## src/rtl/contadores_pkg.sv

```systemverilog
// Shared definitions for the counter-RAM sweep logic.
package contadores_pkg;

    localparam int unsigned BITS_DIRECT_DEF  = 6;
    localparam int unsigned SIZE_COUNTER_DEF = 4;

    typedef enum logic [1:0] {
        IDLE = 2'd0,
        READ = 2'd1,
        CAPT = 2'd2,
        DONE = 2'd3
    } sweep_state_t;

endpackage

```

## src/rtl/barrido_contadores.sv

```systemverilog
// Sweeps the counter RAM once per start request, reporting max, argmax and sum.
// While idle, increment events pass straight through to the RAM port.
module barrido_contadores
    import contadores_pkg::*;
#(
    parameter int unsigned bitsDirect  = BITS_DIRECT_DEF,
    parameter int unsigned sizeCounter = SIZE_COUNTER_DEF
) (
    input  logic                              clk,
    input  logic                              gen_reset_n,
    input  logic                              start,
    input  logic                              clear_en,
    input  logic                              evt_valid,
    input  logic [bitsDirect-1:0]             evt_addr,
    output logic                              evt_ready,
    output logic                              write_enable,
    output logic [bitsDirect-1:0]             adress,
    output logic                              count_read,
    output logic                              count_reset,
    input  logic [sizeCounter-1:0]            count_out,
    output logic                              busy,
    output logic                              done,
    output logic [sizeCounter-1:0]            max_count,
    output logic [bitsDirect-1:0]             max_addr,
    output logic [sizeCounter+bitsDirect-1:0] total_sum
);

    localparam int unsigned SUM_W = sizeCounter + bitsDirect;
    localparam logic [bitsDirect-1:0] LAST_ADDR = {bitsDirect{1'b1}};

    sweep_state_t           state, state_nxt;
    logic [bitsDirect-1:0]  pointer, pointer_nxt;
    logic [sizeCounter-1:0] acc_max, acc_max_nxt;
    logic [bitsDirect-1:0]  acc_arg, acc_arg_nxt;
    logic [SUM_W-1:0]       acc_sum, acc_sum_nxt;
    logic                   clr_lat, clr_lat_nxt;

    // Status flags follow the state directly.
    assign busy      = (state != IDLE);
    assign evt_ready = ~busy;

    // Next-state, accumulator update and RAM command decode.
    always_comb begin
        state_nxt    = state;
        pointer_nxt  = pointer;
        acc_max_nxt  = acc_max;
        acc_arg_nxt  = acc_arg;
        acc_sum_nxt  = acc_sum;
        clr_lat_nxt  = clr_lat;
        write_enable = 1'b0;
        adress       = pointer;
        count_read   = 1'b0;
        count_reset  = 1'b0;
        case (state)
            IDLE: begin
                write_enable = evt_valid;
                adress       = evt_addr;
                if (start) begin
                    pointer_nxt = '0;
                    acc_max_nxt = '0;
                    acc_arg_nxt = '0;
                    acc_sum_nxt = '0;
                    clr_lat_nxt = clear_en;
                    state_nxt   = READ;
                end
            end
            READ: begin
                count_read = 1'b1;
                state_nxt  = CAPT;
            end
            CAPT: begin
                count_reset = clr_lat;
                acc_sum_nxt = acc_sum + SUM_W'(count_out);
                // Strict compare keeps the lowest address on ties.
                if (count_out > acc_max) begin
                    acc_max_nxt = count_out;
                    acc_arg_nxt = pointer;
                end
                if (pointer == LAST_ADDR) begin
                    state_nxt = DONE;
                end else begin
                    pointer_nxt = pointer + bitsDirect'(1);
                    state_nxt   = READ;
                end
            end
            DONE: begin
                state_nxt = IDLE;
            end
            default: begin
                state_nxt = IDLE;
            end
        endcase
    end

    // State, sweep registers and published results.
    always_ff @(posedge clk or negedge gen_reset_n) begin
        if (!gen_reset_n) begin
            state     <= IDLE;
            pointer   <= '0;
            acc_max   <= '0;
            acc_arg   <= '0;
            acc_sum   <= '0;
            clr_lat   <= 1'b0;
            done      <= 1'b0;
            max_count <= '0;
            max_addr  <= '0;
            total_sum <= '0;
        end else begin
            state   <= state_nxt;
            pointer <= pointer_nxt;
            acc_max <= acc_max_nxt;
            acc_arg <= acc_arg_nxt;
            acc_sum <= acc_sum_nxt;
            clr_lat <= clr_lat_nxt;
            done    <= (state == DONE);
            if (state == DONE) begin
                max_count <= acc_max;
                max_addr  <= acc_arg;
                total_sum <= acc_sum;
            end
        end
    end

endmodule

```

## config.mk

```make
export PLATFORM = asap7
export DESIGN_NAME = barrido_contadores
export DESIGN_NICKNAME = d
export VERILOG_FILES = /design/src/rtl/contadores_pkg.sv /design/src/rtl/barrido_contadores.sv
export SDC_FILE = /design/constraint.sdc
export NUM_CORES = 1
export LEC_CHECK = 0
export BUFFER_PORTS_ARGS = -buffer_cell BUFx2_ASAP7_75t_R
export CORE_MARGIN = 1
export CORE_UTILIZATION = 59
export CORNER = TC
export CTS_BUF_LIST = BUFx8_ASAP7_75t_R
export DETAILED_ROUTE_END_ITERATION = 8
export PLACE_DENSITY = 0.95
export RECOVER_POWER = 25
export SLEW_MARGIN = 20
export SYNTH_ARGS = -nofsm -noshare
export SYNTH_HDL_FRONTEND = slang
export SYNTH_SLANG_ARGS = --single-unit
```

## constraint.sdc

```tcl
# times in ps, capacitances in fF
create_clock -name clk -period 640 [get_ports clk]
set_clock_uncertainty 20 [all_clocks]
set_input_delay 0 -clock clk [delete_from_list [all_inputs] [get_ports clk]]
set_output_delay 0 -clock clk [all_outputs]
set_load 2 [all_outputs]
```

==> impl_metrics.py, run 1 <==
metrics = {
    "layout": {
        "syn_to_final_growth_pct": 22.6,
        "nNetsFinal": 385,
        "drive_above_1_share": 0.343,
        "finalNonFillerCells": 428,
        "mostFrequentLayoutCells": "62 x BUFx2, 50 x DFFASRHQNx1, 50 x TIEHIx1",
        "mostFrequentLayoutCell": "BUFx2",
        "fillCellCount": 311,
        "final_area_um2": 46.9,
        "utilization": 0.749,
        "num_antenna_cells": 0,
    },
    "floorplanning": {
        "core-area_um2": 62.6,
        "die_w_um": 10.0,
        "die-area_um2": 101,
        "num_rows": 29,
        "die_height_um": 10.0,
        "initial_core_util": 0.611,
        "io_pins": 47,
    },
    "synth": {
        "avgSynthCellArea_um2": 0.146,
        "synth-simple-area-share": 0.178,
        "synth_fa_ha_area_frac": 0.0122,
        "synthCells": 261,
        "synth_comb_area_leader": "compound AO/OA/AOI/OAI gates",
        "yosys_warnings": 1,
        "ys_seq_area_frac": 0.496,
        "synth_compound_area_frac": 0.231,
        "ys_seq_elements": 50,
        "syn-cell-area_um2": 38.2,
        "synth-xor-area-share": 0.0130,
        "yosysUniqueCellTypes": 36,
        "synth_async_sr_flop_share": 1.00,
        "ys.flop_type": "DFFASRHQNx1",
    },
    "place": {
        "portBuffers": 46,
        "placed_cells": 404,
        "gp_congestion": 0.527,
        "dp_hpwl_um": 514,
        "post-place-ws_ps": 281,
        "placed_area_um2": 44.6,
    },
    "routing": {
        "wire_per_inst_um": 1.65,
        "drc_errors": 0,
        "ant_nets": 0,
        "routed_wl_um": 705,
        "vias": 2766,
        "viasPerCell": 6.46,
        "first_iter_violations": 84,
        "dr.pass1.iters": 3,
    },
    "critical_path": {
        "cp-end-kind": "flop",
        "r2r_end": "acc_arg[4]",
        "worstPathArrival_ps": 376,
        "reg2reg_slack_ps": 276,
        "crit_fanout": 12,
        "path_class": "reg -> reg",
        "critical_path_required_ps": 652,
        "reg2reg_from": "state[0]",
        "reg2regPathDepth": 5,
        "critPathLaunchType": "flop",
    },
    "grt": {
        "grt_pass1_wl_um": 1190,
        "busiest_layer": "M3",
        "track_usage": 0.0913,
        "grt_pass1_vias": 2621,
        "gr-usage-m4": 0.0331,
        "overflow": 0,
        "grtUsagem2": 0.193,
        "grtUsagem3": 0.198,
        "grt_max_degree": 51,
    },
    "clocking": {
        "clock_path_buffers": 2,
        "cts_tree": "done",
        "clock_latency_ps": 49,
        "cts_buffers": 5,
        "htree_levels": 2,
        "root_buffer": "BUFx8",
        "cts.sinks": 50,
        "clk_pin_slew_worst_paths_ps": 19,
    },
    "timing": {
        "setup_ws_ps": 276,
        "setup_viol": 0,
        "relSlewSlack": 0.268,
        "fmax_ghz": 2.75,
        "finalHoldViolations": 9,
        "worst-slew-pin-transition_ps": 234,
        "fin_tns_setup_ps": 0,
        "post-route-min-period_ps": 364,
        "whs_ps": -8.86,
        "fin_crit_sh": 0.569,
        "slew_violations": 0,
        "rsz0062_at_grt": "false",
    },
    "power": {
        "worst_ir_drop_vdd_mv": 2.43,
        "power_switching_mw": 0.194,
        "pwr-share-seq": 0.356,
        "comb_power_share": 0.520,
        "switching_share": 0.413,
        "clkPwrFrac": 0.124,
        "p_int_mw": 0.276,
        "p_per_area_mw_per_mm2": 10000,
        "total_power_mw": 0.469,
        "leakagePower_nw": 30.3,
    },
    "hold_path": {
        "hp-class": "in -> async",
    },
    "run_status": {
        "violations": "hold timing",
        "status": "finished with violations",
    },
    "flow_run": {
        "drv_cap": 0,
    },
}
[sequential cells by signal, indices dropped and copies added, names as in the netlist]
name,cells
acc_arg,6
acc_max,4
acc_sum,10
clr_lat,1
done,1
max_addr,6
max_count,4
pointer,6
state,2
total_sum,10
[synth_stat cells (2+ instances only)]
cell type	count	area, µm²
DFFASRHQNx1	50	19.0
INVx1	39	1.71
OA21x2	29	2.96
NAND2x1	27	2.36
AO21x1	15	1.31
OAI21x1	12	1.40
NOR2x1	9	0.787
AND3x1	8	0.700
BUFx2	7	0.510
OR3x1	7	0.612
AND2x2	5	0.437
OA211x2	5	0.583
AND4x1	4	0.408
AOI21x1	4	0.467
BUFx3	4	0.350
OA22x2	4	0.583
OR2x2	4	0.350
OR4x1	4	0.408
OAI22x1	3	0.437
AOI211x1	2	0.350
MAJx2	2	0.262
NOR2x2	2	0.292
OR5x1	2	0.233
[metal layers]
| metal | part of all wire | wire length (µm) |
|---|---|---|
| M7 | 0 | 0 |
| M2 | 0.32 | 227 |
| M3 | 0.54 | 382 |
| M4 | 0.11 | 77 |
| M5 | 0.024 | 17 |
| M6 | 0 | 0 |
[how the worst max path moves through the flow]
stage                    start    endpoint  slack, ps  cells after the start
finish                state[0]  acc_arg[4]        276                      5
global route          state[1]  acc_sum[8]        273                      5
detailed placement    state[0]  acc_arg[2]        281                      5
CTS                   state[0]  acc_max[1]        283                      5
floorplan           acc_sum[0]  acc_sum[9]        332                      7
global placement      state[0]  acc_arg[1]        293                      5
[kinds of logic after synthesis]
| kind of cell | count (synthesis) |
|---|---|
| AOI/OAI and AO/OA | 79 |
| and+or+nand+nor | 74 |
| buffers and inverters | 51 |
| DFF | 50 |
| xor gates and xnor gates | 3 |
| adders and majority gates | 3 |
| other | 1 |
[cell type report]
class	instances	area (µm²)	area share
Inverter	40	1.78	0.0379
Multi-Input combinational cell	159	16.6	0.354
Tap cell	58	1.69	0.0361
Timing Repair Buffer	63	4.61	0.0983
Clock inverter	3	0.190	0.00404
Tie cell	50	2.19	0.0467
Clock buffer	5	0.875	0.0187
Sequential cell	50	19.0	0.404
[critical path, cell delays in order, from the launching register on]
cell	delay, ps
DFFASRHQNx1	97
AND3x1	91
AO221x1	47
OA22x2	41
AND3x1	30
AO21x1	18
[timing repair]
item / in CTS / in global routing
hold buffers: 16 / 0
hold endpoints to repair: 62 / 0
gates resized for setup: 0 / 0
setup buffers: 0 / 0
endpoints found under the setup margin: 0 / 0
[power groups by stage]
| stage | logic, mW | clock network, mW | registers, mW |
|---|---|---|---|
| final | 0.244 | 0.0580 | 0.167 |
| after floorplan | 0.198 | 0 | 0.160 |
| after global routing | 0.256 | 0.0607 | 0.169 |
| after global placement | 0.236 | 0 | 0.168 |
| after CTS | 0.244 | 0.0585 | 0.167 |
| after detailed placement | 0.241 | 0 | 0.169 |
Power figures use the tool's default switching activity.
==> run 2, diff against run 1 <==
--- a/config.mk
+++ b/config.mk
@@ -7,11 +7,11 @@
 export LEC_CHECK = 0
 export BUFFER_PORTS_ARGS = -buffer_cell BUFx2_ASAP7_75t_R
 export CORE_MARGIN = 1
-export CORE_UTILIZATION = 59
+export CORE_UTILIZATION = 53
 export CORNER = TC
 export CTS_BUF_LIST = BUFx8_ASAP7_75t_R
 export DETAILED_ROUTE_END_ITERATION = 8
-export PLACE_DENSITY = 0.95
+export PLACE_DENSITY = 0.92
 export RECOVER_POWER = 25
 export SLEW_MARGIN = 20
 export SYNTH_ARGS = -nofsm -noshare
==> constraint.sdc (replaced) <==
# times in ps, capacitances in fF
create_clock -name clk -period 310 [get_ports clk]
set_clock_uncertainty 20 [all_clocks]
set_input_delay 0 -clock clk [delete_from_list [all_inputs] [get_ports clk]]
set_output_delay 0 -clock clk [all_outputs]
set_load 2 [all_outputs]
==> run 2 against run 1 <==
Compared with the run above: the flow still finishes with violations (hold timing); register-to-register slack lost 270 ps; clock power grew 110%; total power grew 110%; critical path type unchanged; critical endpoint is now acc_sum[7]; largest cell class unchanged; largest power group unchanged.
==> impl_metrics.py, run 2 (same netlist as run 1, synthesis figures left out) <==
metrics = {
    "clocking": {
        "cts.sinks": 50,
        "cts_buffers": 5,
        "clk_pin_slew_worst_paths_ps": 18,
        "cts_tree": "done",
        "root_buffer": "BUFx8",
        "clock_path_buffers": 2,
        "clock_latency_ps": 49,
        "htree_levels": 2,
    },
    "critical_path": {
        "crit_fanout": 4,
        "critPathLaunchType": "flop",
        "cp-end-kind": "flop",
        "critical_path_required_ps": 323,
        "reg2reg_from": "acc_sum[0]",
        "worstPathArrival_ps": 317,
        "reg2reg_slack_ps": 5,
        "path_class": "reg -> reg",
        "r2r_end": "acc_sum[7]",
        "crit_path_start": "acc_sum[0]",
        "critPathMaxStageDelay_ps": 67,
        "cp_cell_sequence": "INVx2 -> AND2x2 -> FAx1 -> OA22x2 -> AOI211x1 -> BUFx3 -> AND4x1 -> OR3x1",
        "reg2regPathDepth": 8,
        "cp_slowest_cell": "DFFASRHQNx1",
    },
    "routing": {
        "routed_wl_um": 707,
        "vias": 2812,
        "viasPerCell": 6.33,
        "dr.pass1.iters": 4,
        "ant_nets": 0,
        "wire_per_inst_um": 1.59,
        "first_iter_violations": 70,
        "drc_errors": 0,
    },
    "place": {
        "placed_cells": 420,
        "gp_congestion": 0.546,
        "dp_hpwl_um": 523,
        "portBuffers": 46,
    },
    "layout": {
        "drive_above_1_share": 0.366,
        "syn_to_final_growth_pct": 26.1,
        "reg.largest.list": "acc_sum: 10 flops, total_sum: 10 flops",
        "nNetsFinal": 397,
        "num_antenna_cells": 0,
        "mostFrequentLayoutCell": "BUFx2",
        "mostFrequentLayoutCells": "61 x BUFx2, 50 x DFFASRHQNx1, 50 x TIEHIx1",
        "finalNonFillerCells": 444,
        "utilization": 0.684,
    },
    "grt": {
        "overflow": 0,
        "track_usage": 0.0820,
        "grt_max_degree": 51,
        "grt_pass1_vias": 2667,
        "grt_pass1_wl_um": 1180,
    },
    "floorplanning": {
        "io_pins": 47,
        "die_height_um": 10.5,
        "initial_core_util": 0.542,
        "die_w_um": 10.5,
        "die-area_um2": 110,
        "num_rows": 31,
        "core-area_um2": 70.5,
    },
    "timing": {
        "post-route-min-period_ps": 305,
        "fmax_ghz": 3.28,
        "setup_viol": 0,
        "finalHoldViolations": 2,
        "fin_crit_sh": 0.982,
        "whs_ps": -0.0806,
        "fin_tns_setup_ps": 0,
        "relSlewSlack": 0.319,
        "worst-slew-pin-transition_ps": 218,
        "rsz0062_at_grt": "true",
        "slew_violations": 0,
    },
    "power": {
        "switching_share": 0.408,
        "comb_power_share": 0.549,
        "power_switching_mw": 0.408,
        "p_int_mw": 0.593,
        "worst_ir_drop_vdd_mv": 5.36,
        "pwr-share-seq": 0.329,
        "clkPwrFrac": 0.122,
        "leakagePower_nw": 32.3,
        "p_per_area_mw_per_mm2": 20800,
    },
    "run_status": {
        "status": "finished with violations",
        "violations": "hold timing",
    },
    "flow_run": {
        "drv_cap": 0,
    },
    "hold_path": {
        "hp-class": "in -> async",
    },
}
==> run 2: worst max-delay path by stage <==
| stage | endpoint | slack (ps) |
|---|---|---|
| after floorplan | acc_sum[9] | 2 |
| after global placement | acc_sum[9] | 19 |
| after detailed placement | acc_sum[9] | 13 |
| after CTS | acc_sum[9] | 9 |
| after global routing | acc_sum[7] | -2 |
| final | acc_sum[7] | 5 |
==> run 2: cell type report <==
| cell class | instances | area (µm²) |
|---|---|---|
| inverters | 40 | 1.79 |
| clock inverters | 3 | 0.204 |
| tie cells | 50 | 2.19 |
| repair buffers | 75 | 5.73 |
| fillers | 356 | 22.3 |
| well taps | 62 | 1.81 |
| flip-flops and latches | 50 | 19.0 |
| clock buffers | 5 | 0.875 |
| multi-input cells | 159 | 16.7 |
==> run 2: worst max-delay path, delay by kind of cell (launching register included) <==
family	cells	cell delay, ps
simple gates	3	75
flops	1	67
fa+ha+maj	1	26
buf+inv	2	43
compound gates	2	55
==> run 2: routing by layer <==
layer  routed length, µm  GRT usage  part of all wire
M7                     0          0                 0
M6                     0          0                 0
M5                    26     0.0252             0.037
M4                    80     0.0312              0.11
M3                   378      0.178              0.53
M2                   222      0.165              0.31
==> run 2: per-stage QoR <==
stage          cell area [µm²]  worst slack, ps  power (mW)
2_1_floorplan             40.4             1.84       0.739
3_3_place_gp              45.9             18.9       0.864
3_5_place_dp              45.9             13.1       0.874
4_1_cts                   48.1             9.40        1.00
5_1_grt                   48.2            -1.87        1.04
6_report                  48.2             5.50        1.00
==> run 2: power by group through the flow <==
stage / clock network (mW) / registers (mW) / logic [mW]
after floorplan: 0 / 0.330 / 0.409
after global placement: 0 / 0.331 / 0.533
after detailed placement: 0 / 0.333 / 0.541
after CTS: 0.122 / 0.329 / 0.550
after global routing: 0.128 / 0.334 / 0.576
final: 0.122 / 0.329 / 0.550
==> run 2: what timing repair did <==
action                                  in CTS  in global routing
setup buffers                                0                  1
resized for setup                            1                  1
hold endpoints to repair                    61                  0
endpoints found under the setup margin       1                  1
pin swaps                                    0                  1
hold buffers                                15                  0
==> run 3, diff against run 2 <==
--- a/config.mk
+++ b/config.mk
@@ -6,13 +6,13 @@
 export NUM_CORES = 1
 export LEC_CHECK = 0
 export BUFFER_PORTS_ARGS = -buffer_cell BUFx2_ASAP7_75t_R
+export CORE_ASPECT_RATIO = 0.9
 export CORE_MARGIN = 1
 export CORE_UTILIZATION = 53
 export CORNER = TC
 export CTS_BUF_LIST = BUFx8_ASAP7_75t_R
 export DETAILED_ROUTE_END_ITERATION = 8
 export PLACE_DENSITY = 0.92
-export RECOVER_POWER = 25
 export SLEW_MARGIN = 20
 export SYNTH_ARGS = -nofsm -noshare
 export SYNTH_HDL_FRONTEND = slang
==> run 3 against run 2 <==
Compared with the run above: the flow still finishes with violations (hold timing); combinational power barely moved; cell count fell by 0.68%; fmax fell by 0.71%; non-clock buffer count up 1; via count shrank 0.64%; total power up 0.86%; first-iteration DRC count increased by 17%; register-to-register slack worse by 2 ps; die area is essentially flat.
==> impl_metrics.py, run 3 (same netlist as run 1, synthesis figures left out) <==
metrics = {
    "critical_path": {
        "cp_cell_sequence": "INVx1 -> AND2x2 -> FAx1 -> OA22x2 -> AO21x1 -> OR3x1 -> OA211x2",
        "critPathLaunchType": "flop",
        "crit_path_start": "acc_sum[0]",
        "worstPathArrival_ps": 329,
        "crit_fanout": 4,
        "critical_path_required_ps": 333,
        "cp-end-kind": "flop",
        "path_class": "reg -> reg",
        "cp_slowest_cell": "DFFASRHQNx1",
        "critPathMaxStageDelay_ps": 64,
        "reg2reg_from": "acc_sum[0]",
        "reg2reg_slack_ps": 3,
    },
    "place": {
        "gp_congestion": 0.522,
        "placed_area_um2": 45.8,
        "placed_cells": 417,
        "dp_hpwl_um": 527,
        "post-place-ws_ps": 9.17,
        "portBuffers": 46,
    },
    "clocking": {
        "cts.sinks": 50,
        "htree_levels": 2,
        "clock_path_buffers": 2,
        "clock_latency_ps": 50,
        "cts_buffers": 5,
        "root_buffer": "BUFx8",
        "cts_tree": "done",
        "clk_pin_slew_worst_paths_ps": 21,
    },
    "timing": {
        "fin_crit_sh": 0.989,
        "finalHoldViolations": 9,
        "whs_ps": -5.94,
        "setup_ws_ps": 3.31,
        "fmax_ghz": 3.26,
        "slew_violations": 0,
        "fin_tns_setup_ps": 0,
        "post-route-min-period_ps": 307,
        "relSlewSlack": 0.289,
        "setup_viol": 0,
        "worst-slew-pin-transition_ps": 227,
    },
    "routing": {
        "drc_errors": 0,
        "routed_wl_um": 725,
        "ant_nets": 0,
        "dr.pass1.iters": 3,
        "wire_per_inst_um": 1.64,
        "vias": 2794,
        "first_iter_violations": 82,
        "viasPerCell": 6.34,
    },
    "layout": {
        "reg.largest.list": "acc_sum: 10 flops, total_sum: 10 flops",
        "multi_input_area_um2": 16.7,
        "nNetsFinal": 398,
        "fillCellCount": 345,
        "syn_to_final_growth_pct": 26.1,
        "mostFrequentLayoutCells": "61 x BUFx2, 50 x DFFASRHQNx1, 50 x TIEHIx1",
        "drive_above_1_share": 0.368,
        "finalNonFillerCells": 441,
        "num_antenna_cells": 0,
        "mostFrequentLayoutCell": "BUFx2",
        "register_area_um2": 19.0,
        "final_area_um2": 48.2,
    },
    "floorplanning": {
        "die_w_um": 11.0,
        "die-area_um2": 110,
        "die_height_um": 10.1,
        "core-area_um2": 69.8,
        "initial_core_util": 0.548,
        "io_pins": 47,
        "num_rows": 29,
    },
    "grt": {
        "overflow": 0,
        "track_usage": 0.0823,
        "grt_pass1_wl_um": 1190,
        "grt_pass1_vias": 2527,
        "grt_max_degree": 51,
    },
    "power": {
        "leakagePower_nw": 32.4,
        "total_power_mw": 1.01,
        "p_per_area_mw_per_mm2": 20900,
        "worst_ir_drop_vdd_mv": 5.24,
    },
    "hold_path": {
        "hp-class": "in -> async",
    },
    "flow_run": {
        "drv_cap": 0,
    },
    "run_status": {
        "status": "finished with violations",
        "violations": "hold timing",
    },
}
==> run 3: power by group <==
group / total [mW] / internal [mW] / switching (mW)
logic: 0.552 / 0.255 / 0.297
registers: 0.326 / 0.279 / 0.0471
clock network: 0.131 / 0.0685 / 0.0625
==> run 3: path summary, 6_finish.rpt <==
kind,end,cells after the start
worst min-delay path,total_sum[1],3
worst max-delay path,acc_sum[8],7
worst max register to register,acc_sum[8],7
worst min register to register,acc_arg[2],1
min in group clk,clr_lat,5
max in group asynchronous,max_addr[0],3
==> run 3: critical path, delay by kind of cell (launching register included) <==
kind	cells	cell delay, ps
buffers and inverters	1	20
DFF	1	64
and+or+nand+nor	2	62
AOI/OAI and AO/OA	3	105
adders and majority gates	1	26
==> run 3: area by class of cell <==
class | count | share of cell area
well taps | 58 | 0.0351
repair buffers | 76 | 0.119
inverters | 40 | 0.0369
multi-input cells | 159 | 0.345
clock buffers | 6 | 0.0218
clock inverters | 2 | 0.00302
flip-flops and latches | 50 | 0.393
tie cells | 50 | 0.0454
==> run 3: through the flow <==
| stage | hold slack [ps] | util |
|---|---|---|
| 4_1_cts | 0.0765 | 0.689 |
| 2_1_floorplan | -41.2 | - |
| 6_report | -5.94 | 0.691 |
| 3_3_place_gp | 4.89 | 0.656 |
| 3_5_place_dp | 5.30 | 0.656 |
| 5_1_grt | 2.51 | 0.691 |
==> run 3: repair_timing <==
| action | CTS | global route |
|---|---|---|
| endpoints found under the hold margin | 62 | 0 |
| setup buffers | 0 | 1 |
| hold buffers | 15 | 0 |
| endpoints found under the setup margin | 0 | 2 |
| resized for setup | 0 | 1 |
==> run 3: per-layer routing <==
layer / track usage / wire length [µm] / vias to the layer above
M6: 0 / 0 / 0
M7: 0 / 0 / -
M2: 0.186 / 254 / 1500
M1: - / - / 1060
M5: 0.0218 / 22 / 0
M4: 0.0223 / 76 / 29
M3: 0.171 / 372 / 205
